$ cat src/rtl/tm1637_pkg.sv
// Shared definitions for the TM1637 frame sequencer and its bus bit engine.
// Contents: bit-engine op encodings, TM1637 command bytes, controller state
// enum and a helper that builds the display-control command byte.
package tm1637_pkg;

  typedef enum logic [1:0] {
    OP_START = 2'd0,
    OP_BYTE  = 2'd1,
    OP_STOP  = 2'd2
  } op_e;

  localparam logic [7:0] CMD_DATA_AUTO = 8'h40;
  localparam logic [7:0] CMD_ADDR0     = 8'hC0;
  localparam logic [7:0] CMD_CTRL      = 8'h80;

  typedef enum logic [2:0] {
    ST_IDLE,
    ST_START,
    ST_BYTE,
    ST_STOP,
    ST_FINISH
  } state_e;

  // Display control: bit 3 enables the display, bits 2:0 select pulse width.
  function automatic logic [7:0] ctrl_byte(input logic on, input logic [2:0] bright);
    return CMD_CTRL | {4'b0000, on, bright};
  endfunction

endpackage

$ cat src/rtl/tm1637_bit_engine.sv
// Tick-paced TM1637 two-wire bit engine.
// Executes one START, BYTE (8 data bits LSB first plus ACK) or STOP op at a
// time, advancing exactly one step per prescaler tick.
// Ports:
//   clk_50M, rst_n   clock, async active-low reset
//   run              prescaler enable (frame in progress)
//   op_valid/op/op_byte  requested op; accepted on a tick while op_ready
//   op_ready         engine is between ops
//   op_done          combinational, high on the tick that finishes an op
//   ack_bit          synchronised DIO level, valid with op_done of a BYTE
//   bus_clk          TM1637 CLK pin
//   bus_dio_oe       1 = pull DIO low
//   dio_in           raw DIO pin readback
module tm1637_bit_engine
  import tm1637_pkg::*;
#(
  parameter int CLK_DIV = 250
) (
  input  logic       clk_50M,
  input  logic       rst_n,
  input  logic       run,
  input  logic       op_valid,
  input  logic [1:0] op,
  input  logic [7:0] op_byte,
  output logic       op_ready,
  output logic       op_done,
  output logic       ack_bit,
  output logic       bus_clk,
  output logic       bus_dio_oe,
  input  logic       dio_in
);

  localparam int CW = (CLK_DIV > 1) ? $clog2(CLK_DIV) : 1;
  localparam logic [CW-1:0] CNT_LAST = CW'(CLK_DIV - 1);

  logic [CW-1:0] count;
  logic          tick;
  logic          sync1, sync2;
  logic          active;
  op_e           op_r;
  logic [7:0]    byte_r;
  logic [4:0]    step;

  op_e        cur_op;
  logic [7:0] cur_byte;
  logic [4:0] cur_step;
  logic       last_step;
  logic       clk_nx, oe_nx;
  logic       fire;

  assign tick = run && (count == CNT_LAST);

  always_ff @(posedge clk_50M or negedge rst_n) begin
    if (!rst_n) count <= '0;
    else if (!run || tick) count <= '0;
    else count <= count + 1'b1;
  end

  always_ff @(posedge clk_50M or negedge rst_n) begin
    if (!rst_n) begin
      sync1 <= 1'b1;
      sync2 <= 1'b1;
    end else begin
      sync1 <= dio_in;
      sync2 <= sync1;
    end
  end

  // While idle the first step of a newly offered op is executed on the very
  // tick that accepts it, so consecutive ops run on consecutive ticks.
  always_comb begin
    cur_op    = active ? op_r : op_e'(op);
    cur_byte  = active ? byte_r : op_byte;
    cur_step  = active ? step : 5'd0;
    clk_nx    = bus_clk;
    oe_nx     = bus_dio_oe;
    last_step = 1'b0;
    case (cur_op)
      OP_START: begin
        if (cur_step == 5'd0) begin
          oe_nx = 1'b1;
        end else begin
          clk_nx    = 1'b0;
          last_step = 1'b1;
        end
      end
      OP_BYTE: begin
        // Even steps drop CLK and set DIO; odd steps raise CLK. Steps 16/17
        // are the ACK slot with DIO released.
        if (!cur_step[0]) begin
          clk_nx = 1'b0;
          oe_nx  = (cur_step < 5'd16) ? ~cur_byte[cur_step[3:1]] : 1'b0;
        end else begin
          clk_nx    = 1'b1;
          last_step = (cur_step == 5'd17);
        end
      end
      OP_STOP: begin
        case (cur_step)
          5'd0: begin
            clk_nx = 1'b0;
            oe_nx  = 1'b1;
          end
          5'd1: clk_nx = 1'b1;
          default: begin
            oe_nx     = 1'b0;
            last_step = 1'b1;
          end
        endcase
      end
      default: last_step = 1'b1;
    endcase
  end

  assign fire     = tick && (active || op_valid);
  assign op_done  = fire && last_step;
  assign op_ready = !active;
  assign ack_bit  = sync2;

  always_ff @(posedge clk_50M or negedge rst_n) begin
    if (!rst_n) begin
      active     <= 1'b0;
      op_r       <= OP_START;
      byte_r     <= 8'h00;
      step       <= 5'd0;
      bus_clk    <= 1'b1;
      bus_dio_oe <= 1'b0;
    end else if (!run) begin
      active <= 1'b0;
      step   <= 5'd0;
    end else if (fire) begin
      bus_clk    <= clk_nx;
      bus_dio_oe <= oe_nx;
      if (last_step) begin
        active <= 1'b0;
        step   <= 5'd0;
      end else begin
        active <= 1'b1;
        step   <= cur_step + 5'd1;
        op_r   <= cur_op;
        byte_r <= cur_byte;
      end
    end
  end

endmodule

$ cat src/rtl/tm1637_display_ctrl.sv
// TM1637 4-digit LED frame sequencer.
// On update it snapshots the segment bytes, brightness and on/off state and
// sends: START 0x40 STOP, START 0xC0 digit0..digitN-1 STOP,
// START (0x80|on<<3|brightness) STOP, through tm1637_bit_engine.
// Ports:
//   clk_50M, rst_n       clock, async active-low reset
//   update               one-cycle frame request (merged into one pending
//                        request while busy)
//   digits               segment bytes, digit 0 in [7:0]
//   brightness, display_on  control byte fields
//   busy, done, ack_err  frame status; ack_err = some ACK sampled high
//   tm1637_clk           bus clock (push-pull)
//   tm1637_dio_oe        1 = pull DIO low
//   tm1637_dio_in        DIO pin readback
module tm1637_display_ctrl
  import tm1637_pkg::*;
#(
  parameter int CLK_DIV    = 250,
  parameter int NUM_DIGITS = 4
) (
  input  logic                    clk_50M,
  input  logic                    rst_n,
  input  logic                    update,
  input  logic [8*NUM_DIGITS-1:0] digits,
  input  logic [2:0]              brightness,
  input  logic                    display_on,
  output logic                    busy,
  output logic                    done,
  output logic                    ack_err,
  output logic                    tm1637_clk,
  output logic                    tm1637_dio_oe,
  input  logic                    tm1637_dio_in
);

  localparam logic [2:0] LAST_DATA_IDX = 3'(NUM_DIGITS);

  state_e state, state_nx;
  logic [1:0] seg, seg_nx;
  logic [2:0] idx, idx_nx;
  logic [2:0] last_idx;
  logic       pending, pending_nx;
  logic       ack_acc, ack_acc_nx;
  logic       done_nx, ack_err_nx;
  logic       latch;

  logic [8*NUM_DIGITS-1:0] digits_lat;
  logic [2:0]              bright_lat;
  logic                    on_lat;

  logic       op_valid, op_ready, op_done, ack_bit;
  logic [1:0] op;
  logic [7:0] op_byte;

  assign busy = (state != ST_IDLE);

  tm1637_bit_engine #(
    .CLK_DIV(CLK_DIV)
  ) u_engine (
    .clk_50M   (clk_50M),
    .rst_n     (rst_n),
    .run       (busy),
    .op_valid  (op_valid),
    .op        (op),
    .op_byte   (op_byte),
    .op_ready  (op_ready),
    .op_done   (op_done),
    .ack_bit   (ack_bit),
    .bus_clk   (tm1637_clk),
    .bus_dio_oe(tm1637_dio_oe),
    .dio_in    (tm1637_dio_in)
  );

  // Segment 1 carries the address byte followed by the digits; the other
  // segments are a single command byte.
  always_comb begin
    op_byte  = CMD_DATA_AUTO;
    last_idx = 3'd0;
    case (seg)
      2'd0: op_byte = CMD_DATA_AUTO;
      2'd1: begin
        last_idx = LAST_DATA_IDX;
        op_byte  = CMD_ADDR0;
        for (int i = 0; i < NUM_DIGITS; i++) begin
          if (idx == 3'(i + 1)) op_byte = digits_lat[8*i +: 8];
        end
      end
      default: op_byte = ctrl_byte(on_lat, bright_lat);
    endcase
  end

  always_comb begin
    state_nx   = state;
    seg_nx     = seg;
    idx_nx     = idx;
    ack_acc_nx = ack_acc;
    done_nx    = 1'b0;
    ack_err_nx = ack_err;
    pending_nx = pending | (update && (state != ST_IDLE));
    latch      = 1'b0;
    op_valid   = 1'b0;
    op         = OP_START;
    case (state)
      ST_IDLE: begin
        if (update) begin
          latch      = 1'b1;
          seg_nx     = 2'd0;
          ack_acc_nx = 1'b0;
          state_nx   = ST_START;
        end
      end
      ST_START: begin
        op_valid = 1'b1;
        op       = OP_START;
        if (op_done) begin
          idx_nx   = 3'd0;
          state_nx = ST_BYTE;
        end
      end
      ST_BYTE: begin
        op_valid = 1'b1;
        op       = OP_BYTE;
        if (op_done) begin
          ack_acc_nx = ack_acc | ack_bit;
          if (idx == last_idx) state_nx = ST_STOP;
          else idx_nx = idx + 3'd1;
        end
      end
      ST_STOP: begin
        op_valid = 1'b1;
        op       = OP_STOP;
        if (op_done) begin
          if (seg == 2'd2) begin
            state_nx = ST_FINISH;
          end else begin
            seg_nx   = seg + 2'd1;
            state_nx = ST_START;
          end
        end
      end
      ST_FINISH: begin
        // A merged pending request restarts directly, keeping busy high,
        // and samples the inputs present now rather than at request time.
        if (op_ready) begin
          done_nx    = 1'b1;
          ack_err_nx = ack_acc;
          pending_nx = 1'b0;
          if (pending || update) begin
            latch      = 1'b1;
            seg_nx     = 2'd0;
            ack_acc_nx = 1'b0;
            state_nx   = ST_START;
          end else begin
            state_nx = ST_IDLE;
          end
        end
      end
      default: state_nx = ST_IDLE;
    endcase
  end

  always_ff @(posedge clk_50M or negedge rst_n) begin
    if (!rst_n) begin
      state   <= ST_IDLE;
      seg     <= 2'd0;
      idx     <= 3'd0;
      pending <= 1'b0;
      ack_acc <= 1'b0;
      done    <= 1'b0;
      ack_err <= 1'b0;
    end else begin
      state   <= state_nx;
      seg     <= seg_nx;
      idx     <= idx_nx;
      pending <= pending_nx;
      ack_acc <= ack_acc_nx;
      done    <= done_nx;
      ack_err <= ack_err_nx;
    end
  end

  always_ff @(posedge clk_50M or negedge rst_n) begin
    if (!rst_n) begin
      digits_lat <= '0;
      bright_lat <= 3'd0;
      on_lat     <= 1'b0;
    end else if (latch) begin
      digits_lat <= digits;
      bright_lat <= brightness;
      on_lat     <= display_on;
    end
  end

endmodule

$ cat config.mk
export PLATFORM = asap7
export DESIGN_NAME = tm1637_display_ctrl
export DESIGN_NICKNAME = d
export VERILOG_FILES = /design/src/rtl/tm1637_pkg.sv /design/src/rtl/tm1637_bit_engine.sv /design/src/rtl/tm1637_display_ctrl.sv
export SDC_FILE = /design/constraint.sdc
export NUM_CORES = 1
export LEC_CHECK = 0
export ABC_AREA = 0
export BUFFER_PORTS_ARGS = -buffer_cell BUFx2_ASAP7_75t_R
export CORE_ASPECT_RATIO = 1.75
export CORE_MARGIN = 1.5
export CORE_UTILIZATION = 30
export CORNER = TC
export CTS_BUF_LIST = BUFx2_ASAP7_75t_R
export DETAILED_ROUTE_END_ITERATION = 6
export GPL_TIMING_DRIVEN = 0
export HOLD_SLACK_MARGIN = 5.0
export PLACE_DENSITY_LB_ADDON = 0.1
export RECOVER_POWER = 25
export SKIP_CTS_REPAIR_TIMING = 1
export SLEW_MARGIN = 20
export SYNTH_ARGS = -nofsm -noshare
export SYNTH_HDL_FRONTEND = slang
export SYNTH_SLANG_ARGS = --single-unit
$ cat constraint.sdc
# times in ps, capacitances in fF
create_clock -name clk_50M -period 410 [get_ports clk_50M]
set_input_delay 82 -clock clk_50M [delete_from_list [all_inputs] [get_ports clk_50M]]
set_output_delay 82 -clock clk_50M [all_outputs]
set_load 1 [all_outputs]
==> metrics.txt, run 1 <==
status=finished clean; most frequent cells in the layout=80 x BUFx2, 76 x DFFASRHQNx1, 76 x TIEHIx1; maxcap violations=0; Hold Path Depth=2; power per standard cell area=7260 nW/um^2; final core occ=36.2%; Final Cell Area=76.4 sq um; CP Capture Type=flop; I/O Buffers=44; H-tree depth=3; largest net degree at the start of global routing=34; Placed Area=75.8 sq um; Post-Route WL=1490 um; row cnt=71; beginning of the worst hold path=tm1637_dio_in; Worst-Skew Late Latency=67 ps; pre-CTS setup slack=38.2 ps; Cells after Synth=460; Post-synth top flop=DFFASRHQNx1; vias in the first global route=4329; clock root buffer=BUFx2; period utilization=92.6%; first-pass GRT wire length=2310 um; skew final=7.13 ps; die width=14.1 um; Async SR Flop Fraction=100%; M3 wire length=883 um; IO Pins=45; # DRC=0; GRT Total Usage=5.81%; CP startpoint kind=flop; CP required=458 ps; Fin Setup TNS=0 ps; Hold Path End=u_engine.sync1; FMAX=2630 MHz; cell area after synthesis=64.2 sq um; die area=314 sq um; CTS tree=built; reg2reg start=u_engine.active; antenna-violating nets left=0; die height=22.4 um; final number of setup-violating endpoints=0; Seq cells post-synth=76; first-iteration detailed-routing DRC count=65; FF-to-FF End=idx[2]; CTS buffer count=9; Min Clock Period, post-route=380 ps; Min Hold Slack=26.1 ps; Crit Path Category=flop to flop; worst path arrival time=428 ps; Clock Path Buffers=2; R2R setup slack=30 ps; n_diodes=0; Worst-Margin Slew=153 ps; clk slew on worst S/H paths=38 ps; Ys Warns=1; CTS sink cnt=76; Slew HR=52.2%; RD Place Congestion=0.523; final worst slack=30.3 ps; routed length on M4=58 um; CP Max Fanout=10; Final nets=634; via count=4553; initial core utilization=30.4%; ratio of cells with drive above 1 in the final layout=28.6%; HP Class=primary input to flop; peak supply drop=2090 uV; Pins Over Slew Limit=0; Syn-to-layout area delta=19.1%; Fin. Hold Viols=0; drt first pass iters=3; most common cell after layout, fill and taps aside=BUFx2; WL per Instance=2.01 um; Lkg Pwr=0.0583 uW; Syn Area/Cell=0.140 sq um; GR Overflow Total=0; WL M2=511 um; R2R depth=8; post-synthesis sequential area ratio=44.9%; RSZ-0062 raised after global routing=no; HPWL after detailed placement=1180 um; vias per cell=6.15; core box area=211 sq um; distinct cell type count after synthesis=36
layer usage:
metal	track usage, %	up-vias	share of wire [%]
M7	0	-	0
M6	0	0	0
M5	1.86	0	2.5
M4	1.39	29	3.9
M3	13.9	130	59
M2	10.6	2624	34
M1	-	1770	-
area by class of cell:
class | instances | area, sq um
fillers | 1117 | 135
clock inverters | 3 | 0.190
clock buffers | 12 | 0.875
plain buffers | 30 | 2.55
tie cells | 76 | 3.32
multi-input cells | 315 | 31.1
repair buffers | 48 | 3.75
flip-flops and latches | 76 | 28.8
inverters | 38 | 1.68
well taps | 142 | 4.14
logic make-up after synthesis:
| logic type | synth area share (%) |
|---|---|
| xor+xnor | 1.25 |
| compound gates | 22.1 |
| buf+inv | 6.58 |
| simple gates | 25.1 |
| flops | 44.9 |
| other cells | 0.0681 |
registers in the layout, summed over array words and instances, names as in the netlist, 2 cells and up:
name             flops
digits_lat          32
u_engine.step        5
state                3
u_engine.op_r        2
seg                  2
bright_lat           3
u_engine.count       8
u_engine.byte_r      8
idx                  3
cell usage after synthesis, types with 2 or more instances:
library cell / instances / share of area (%)
AND2x2: 22 / 3.0
AND3x1: 21 / 2.9
AND4x1: 10 / 1.6
AND4x2: 4 / 0.73
AND5x1: 2 / 0.36
AO21x1: 69 / 9.4
AO32x1: 4 / 0.73
AOI21x1: 9 / 1.6
BUFx2: 21 / 2.4
BUFx3: 5 / 0.68
BUFx6f: 4 / 0.91
DFFASRHQNx1: 76 / 45
INVx1: 37 / 2.5
NAND2x1: 37 / 5.0
NOR2x1: 41 / 5.6
OA211x2: 12 / 2.2
OA21x2: 16 / 2.5
OA31x2: 2 / 0.68
OAI21x1: 10 / 1.8
OAI22x1: 8 / 1.8
OR2x2: 10 / 1.4
OR3x1: 15 / 2.0
OR4x1: 8 / 1.3
OR5x1: 2 / 0.36
XNOR2x2: 3 / 0.75
XOR2x2: 2 / 0.50
where the power goes:
| group | internal (uW) | total, uW | leakage, uW | switching [uW] |
|---|---|---|---|---|
| registers | 255 | 301 | 0.0123 | 45.9 |
| clock network | 31.3 | 106 | 0.000998 | 75.0 |
| logic | 84.8 | 147 | 0.0451 | 62.5 |
| total | 371 | 555 | 0.0583 | 183 |
worst max-delay path, cell delays in order, from the launching register on:
cell	delay, ps
DFFASRHQNx1	79
INVx1	51
OA31x2	59
OR4x1	29
AND4x2	40
BUFx6f	24
NAND3x2	16
OR3x1	39
OAI21x1	17
stage by stage:
step	std cells	total power, uW
2_1_floorplan	535	424
3_3_place_gp	721	453
3_5_place_dp	724	458
4_1_cts	739	561
5_1_grt	740	577
6_report	740	555
worst max path at each step:
stage | start | end | slack (ps) | cells after the start
after global placement | u_engine.active | idx[2] | 37 | 8
after global routing | u_engine.active | idx[1] | 22 | 8
after CTS | u_engine.active | idx[2] | 33 | 8
final | u_engine.active | idx[2] | 30 | 8
after floorplan | u_engine.active | idx[1] | 76 | 8
after detailed placement | u_engine.active | idx[2] | 38 | 8
No activity file was read; power rests on OpenSTA's default activity.
==> run 2, diff against run 1 <==
--- a/config.mk
+++ b/config.mk
@@ -13,7 +13,7 @@
 export CORNER = TC
 export CTS_BUF_LIST = BUFx2_ASAP7_75t_R
 export DETAILED_ROUTE_END_ITERATION = 6
-export GPL_TIMING_DRIVEN = 0
+export GPL_TIMING_DRIVEN = 1
 export HOLD_SLACK_MARGIN = 5.0
 export PLACE_DENSITY_LB_ADDON = 0.1
 export RECOVER_POWER = 25
==> metrics.txt, run 2 (same netlist as run 1, synthesis figures left out) <==
WL per Instance=1.97 um; Worst-Skew Late Latency=68 ps; Fin Setup TNS=0 ps; final number of setup-violating endpoints=0; maxcap violations=0; IO Pins=45; die height=22.4 um; HP Class=primary input to async pin; Post-Route WL=1430 um; Multi-input gate area=31.1 sq um; period utilization=92.5%; Reg area=28.8 sq um; crit path from=u_engine.active; # DRC=0; Biggest register=digits_lat; Final nets=622; via count=4467; Critical Path End=idx[2]; worst path arrival time=429 ps; Lkg Pwr=0.0565 uW; Min Hold Slack=25.1 ps; skew final=7.05 ps; initial core utilization=30.4%; Min Clock Period, post-route=379 ps; die area=314 sq um; row cnt=71; R2R depth=7; vias in the first global route=4299; n_diodes=0; Slowest cell on crit path=DFFASRHQNx1; first-iteration detailed-routing DRC count=87; H-tree depth=3; CP Capture Type=flop; status=finished clean; FMAX=2640 MHz; Power, Total=554 uW; GRT Total Usage=5.61%; CP startpoint kind=flop; CTS buffer count=9; Crit Path Category=flop to flop; CTS sink cnt=76; reg2reg start=u_engine.active; max reg flops=32; Pins Over Slew Limit=0; Worst-Margin Slew=133 ps; die width=14.1 um; largest registers=digits_lat (32), u_engine.byte_r (8), u_engine.count (8); CTS tree=built; peak supply drop=2410 uV; CP peak stage delay=103 ps; clock root buffer=BUFx2; Clock Path Buffers=2; vias per cell=6.13; core box area=211 sq um; Fin. Hold Viols=0; HPWL after detailed placement=1120 um; Slew HR=58.5%; R2R setup slack=31 ps; first-pass GRT wire length=2250 um; GR Overflow Total=0; RSZ-0062 raised after global routing=no; largest net degree at the start of global routing=28; most frequent cells in the layout=76 x DFFASRHQNx1, 76 x TIEHIx1, 69 x AO21x1; RD Place Congestion=0.540; I/O Buffers=44; CP required=459 ps; # fillers=1079; worst path cell trace=INVx1 -> OA31x2 -> OR4x1 -> AND4x2 -> NAND3x2 -> OR3x1 -> OAI21x1; CP Max Fanout=11; clk slew on worst S/H paths=39 ps; drt first pass iters=2; FF-to-FF End=idx[2]; ratio of cells with drive above 1 in the final layout=27.3%; antenna-violating nets left=0; power per standard cell area=7350 nW/um^2; Syn-to-layout area delta=17.3%
-- run 2: changes by cell type in the layout (fill, tap and decap cells not counted) --
cell	change
BUFx3	+13
INVx3	-1
INVx2	+2
BUFx2	-21
BUFx16f	-1
BUFx6f	-3
-- run 2: power breakdown --
part / internal (uW) / total (uW) / switching (uW)
logic: 83.4 / 143 / 59.7
clock network: 31.6 / 108 / 76.8
registers: 255 / 302 / 46.9
total: 370 / 554 / 183
-- run 2: worst min path at each step --
stage | endpoint | slack [ps]
finish | u_engine.count[7] | 25
global route | u_engine.sync1 | 17
CTS | u_engine.sync1 | 5
detailed placement | u_engine.ack_bit | 48
floorplan | u_engine.ack_bit | 47
global placement | u_engine.ack_bit | 48
-- run 2: area by class of cell --
cell class	count	area share (%)
multi-input combinational	315	41.3
timing repair buffer	66	6.83
tie	76	4.41
inverter	38	2.23
clock inverter	4	0.310
tap	142	5.50
sequential	76	38.2
clock buffer	12	1.16
-- run 2: layer usage --
metal  routed length, um  GRT usage, %  vias up
M7                     0             0        -
M6                     0             0        0
M3                   816          12.9      137
M2                   508          10.6     2551
M4                    63          1.49       32
M5                    44          1.86        0
M1                     -             -     1747
-- run 2: worst max-delay path, delay by kind of cell, from the launching register on --
family,cells,cell delay (ps)
buf+inv,1,39
simple gates,4,148
flops,1,103
compound gates,2,66
-- run 2: through the flow --
stage	cells	util [%]	area, sq um	setup slack, ps
finish	729	35.7	75.3	30.7
global route	729	35.7	75.3	15.6
CTS	728	35.7	75.3	31.6
detailed placement	712	35.1	74.2	35.6
global placement	712	35.1	74.2	42.6
floorplan	535	-	67.5	76.1
==> run 3, diff against run 2 <==
--- a/config.mk
+++ b/config.mk
@@ -5,7 +5,7 @@
 export SDC_FILE = /design/constraint.sdc
 export NUM_CORES = 1
 export LEC_CHECK = 0
-export ABC_AREA = 0
+export ABC_AREA = 1
 export BUFFER_PORTS_ARGS = -buffer_cell BUFx2_ASAP7_75t_R
 export CORE_ASPECT_RATIO = 1.75
 export CORE_MARGIN = 1.5
==> metrics.txt, run 3 <==
# DRC=0; first-pass GRT wire length=2240 um; Pins Over Slew Limit=0; R2R depth=11; Biggest register=digits_lat; final number of setup-violating endpoints=0; Worst-Skew Late Latency=69 ps; clk slew on worst S/H paths=38 ps; R2R setup slack=26 ps; GRT Total Usage=5.61%; die height=22.5 um; worst path cell trace=NOR2x2 -> NAND2x2 -> AOI21x1 -> INVx2 -> NAND2x1 -> OAI21x1 -> NOR2x2 -> NAND2x2 -> INVx6 -> NOR2x1 -> AO21x2; Final nets=646; Async SR Flop Fraction=100%; power per standard cell area=9690 nW/um^2; FMAX=2600 MHz; ratio of cells with drive above 1 in the final layout=25.7%; Slew HR=20.7%; Power, Total=747 uW; vias in the first global route=4288; Min Clock Period, post-route=384 ps; RD Place Congestion=0.523; period utilization=93.8%; Slowest cell on crit path=DFFASRHQNx1; Synth area leader=DFFASRHQNx1; FF-to-FF End=u_engine.byte_r[5]; die area=319 sq um; peak supply drop=3550 uV; status=finished clean; die width=14.2 um; post-synthesis sequential area ratio=44.0%; clock root buffer=BUFx2; HPWL after detailed placement=1080 um; core box area=213 sq um; Seq cells post-synth=76; maxcap violations=0; Fin Setup TNS=0 ps; vias per cell=5.64; # fillers=1162; CTS buffer count=9; initial core utilization=30.7%; IO Pins=45; Lkg Pwr=0.0557 uW; Worst-Margin Slew=254 ps; max reg flops=32; Multi-input gate area=31.9 sq um; distinct cell type count after synthesis=36; CP peak stage delay=89 ps; CP startpoint kind=flop; synth top area cells=DFFASRHQNx1 44%, NAND2x1 10%, OA21x2 7.0%; most common cell after layout, fill and taps aside=NAND2x1; HP Class=primary input to async pin; Reg area=28.8 sq um; most frequent cells in the layout=77 x NAND2x1, 76 x DFFASRHQNx1, 76 x TIEHIx1; WL per Instance=1.81 um; RSZ-0062 raised after global routing=no; reg2reg start=state[0]; drt first pass iters=2; via count=4242; Syn-to-layout area delta=17.7%; cell area after synthesis=65.5 sq um; most instantiated cells after synthesis=77 x NAND2x1, 76 x DFFASRHQNx1, 69 x INVx1, 45 x OA21x2, 44 x NOR2x1; top cell type's share of synthesized area=44.0%; CP Capture Type=flop; n_diodes=0; I/O Buffers=44; Ys Warns=1; row cnt=71; GR Overflow Total=0; worst path arrival time=435 ps; most common cell in the netlist=NAND2x1; Post-Route WL=1360 um; skew final=7.03 ps; final core occ=36.1%; Fin. Hold Viols=0; Post-synth top flop=DFFASRHQNx1; CTS tree=built; Final Cell Area=77.1 sq um; H-tree depth=3; Syn Area/Cell=0.136 sq um; Placed Area=76.0 sq um; largest registers=digits_lat (32), u_engine.byte_r (8), u_engine.count (8); CP Max Fanout=10; antenna-violating nets left=0; CP required=461 ps; Crit Path Category=flop to flop; Cells after Synth=480; first-iteration detailed-routing DRC count=58; largest net degree at the start of global routing=53; Clock Path Buffers=2; CTS sink cnt=76
==> run 3: cell families (layout without fill, tap and decap cells) <==
family                    Yosys count  in the layout  synth area share [%]
and+or+nand+nor                   174            174                  24.9
other                               1             76                0.0668
DFF                                76             76                  44.0
AOI/OAI and AO/OA                 132            132                  22.6
xor gates and xnor gates            5              5                  1.22
buffers and inverters              92            147                  7.30
==> run 3: per-stage QoR <==
| stage | hold WS (ps) | std cells | worst slack [ps] |
|---|---|---|---|
| 2_1_floorplan | 46.6 | 555 | 65.8 |
| 3_3_place_gp | 47.0 | 735 | 31.3 |
| 3_5_place_dp | 47.4 | 735 | 30.1 |
| 4_1_cts | -1.42 | 750 | 24.1 |
| 5_1_grt | 9.30 | 752 | 6.45 |
| 6_report | 17.5 | 752 | 25.6 |
==> run 3: where the power goes <==
| group | internal [uW] | leakage [uW] | switching (uW) |
|---|---|---|---|
| Sequential | 280 | 0.0129 | 58.3 |
| Combinational | 146 | 0.0418 | 160 |
| Clock | 27.5 | 0.000938 | 75.0 |
==> run 3: routing by layer <==
metal  part of all wire [%]  wire (um)  vias up  global-route usage (%)
M1                        -          -     1725                       -
M2                       36        489     2374                    10.8
M3                       56        765      119                    12.5
M4                      5.6         76       24                    2.10
M5                      2.3         32        0                    1.80
M6                        0          0        0                       0
M7                        0          0        -                       0
==> run 3: area by class of cell <==
| class | instances | share of cell area (%) |
|---|---|---|
| Inverter | 77 | 4.63 |
| Tap cell | 142 | 5.37 |
| Sequential cell | 76 | 37.4 |
| Multi-Input combinational cell | 311 | 41.3 |
| Timing Repair Buffer | 55 | 5.64 |
| Clock inverter | 5 | 0.378 |
| Tie cell | 76 | 4.31 |
| Clock buffer | 10 | 0.946 |
==> run 3: worst max-delay path: cells and delay by family, from the launching register on <==
kind	cells	cell delay, ps
flops	1	89
buf+inv	2	39
compound gates	3	66
simple gates	6	167
==> run 3: how the worst max path moves through the flow <==
stage / from / to / depth (start not counted)
2_1_floorplan: state[0] / u_engine.byte_r[4] / 11
3_3_place_gp: idx[0] / u_engine.bus_dio_oe / 11
3_5_place_dp: state[1] / state[0] / 10
4_1_cts: state[2] / u_engine.byte_r[5] / 12
5_1_grt: state[1] / state[2] / 10
6_report: state[0] / u_engine.byte_r[5] / 11
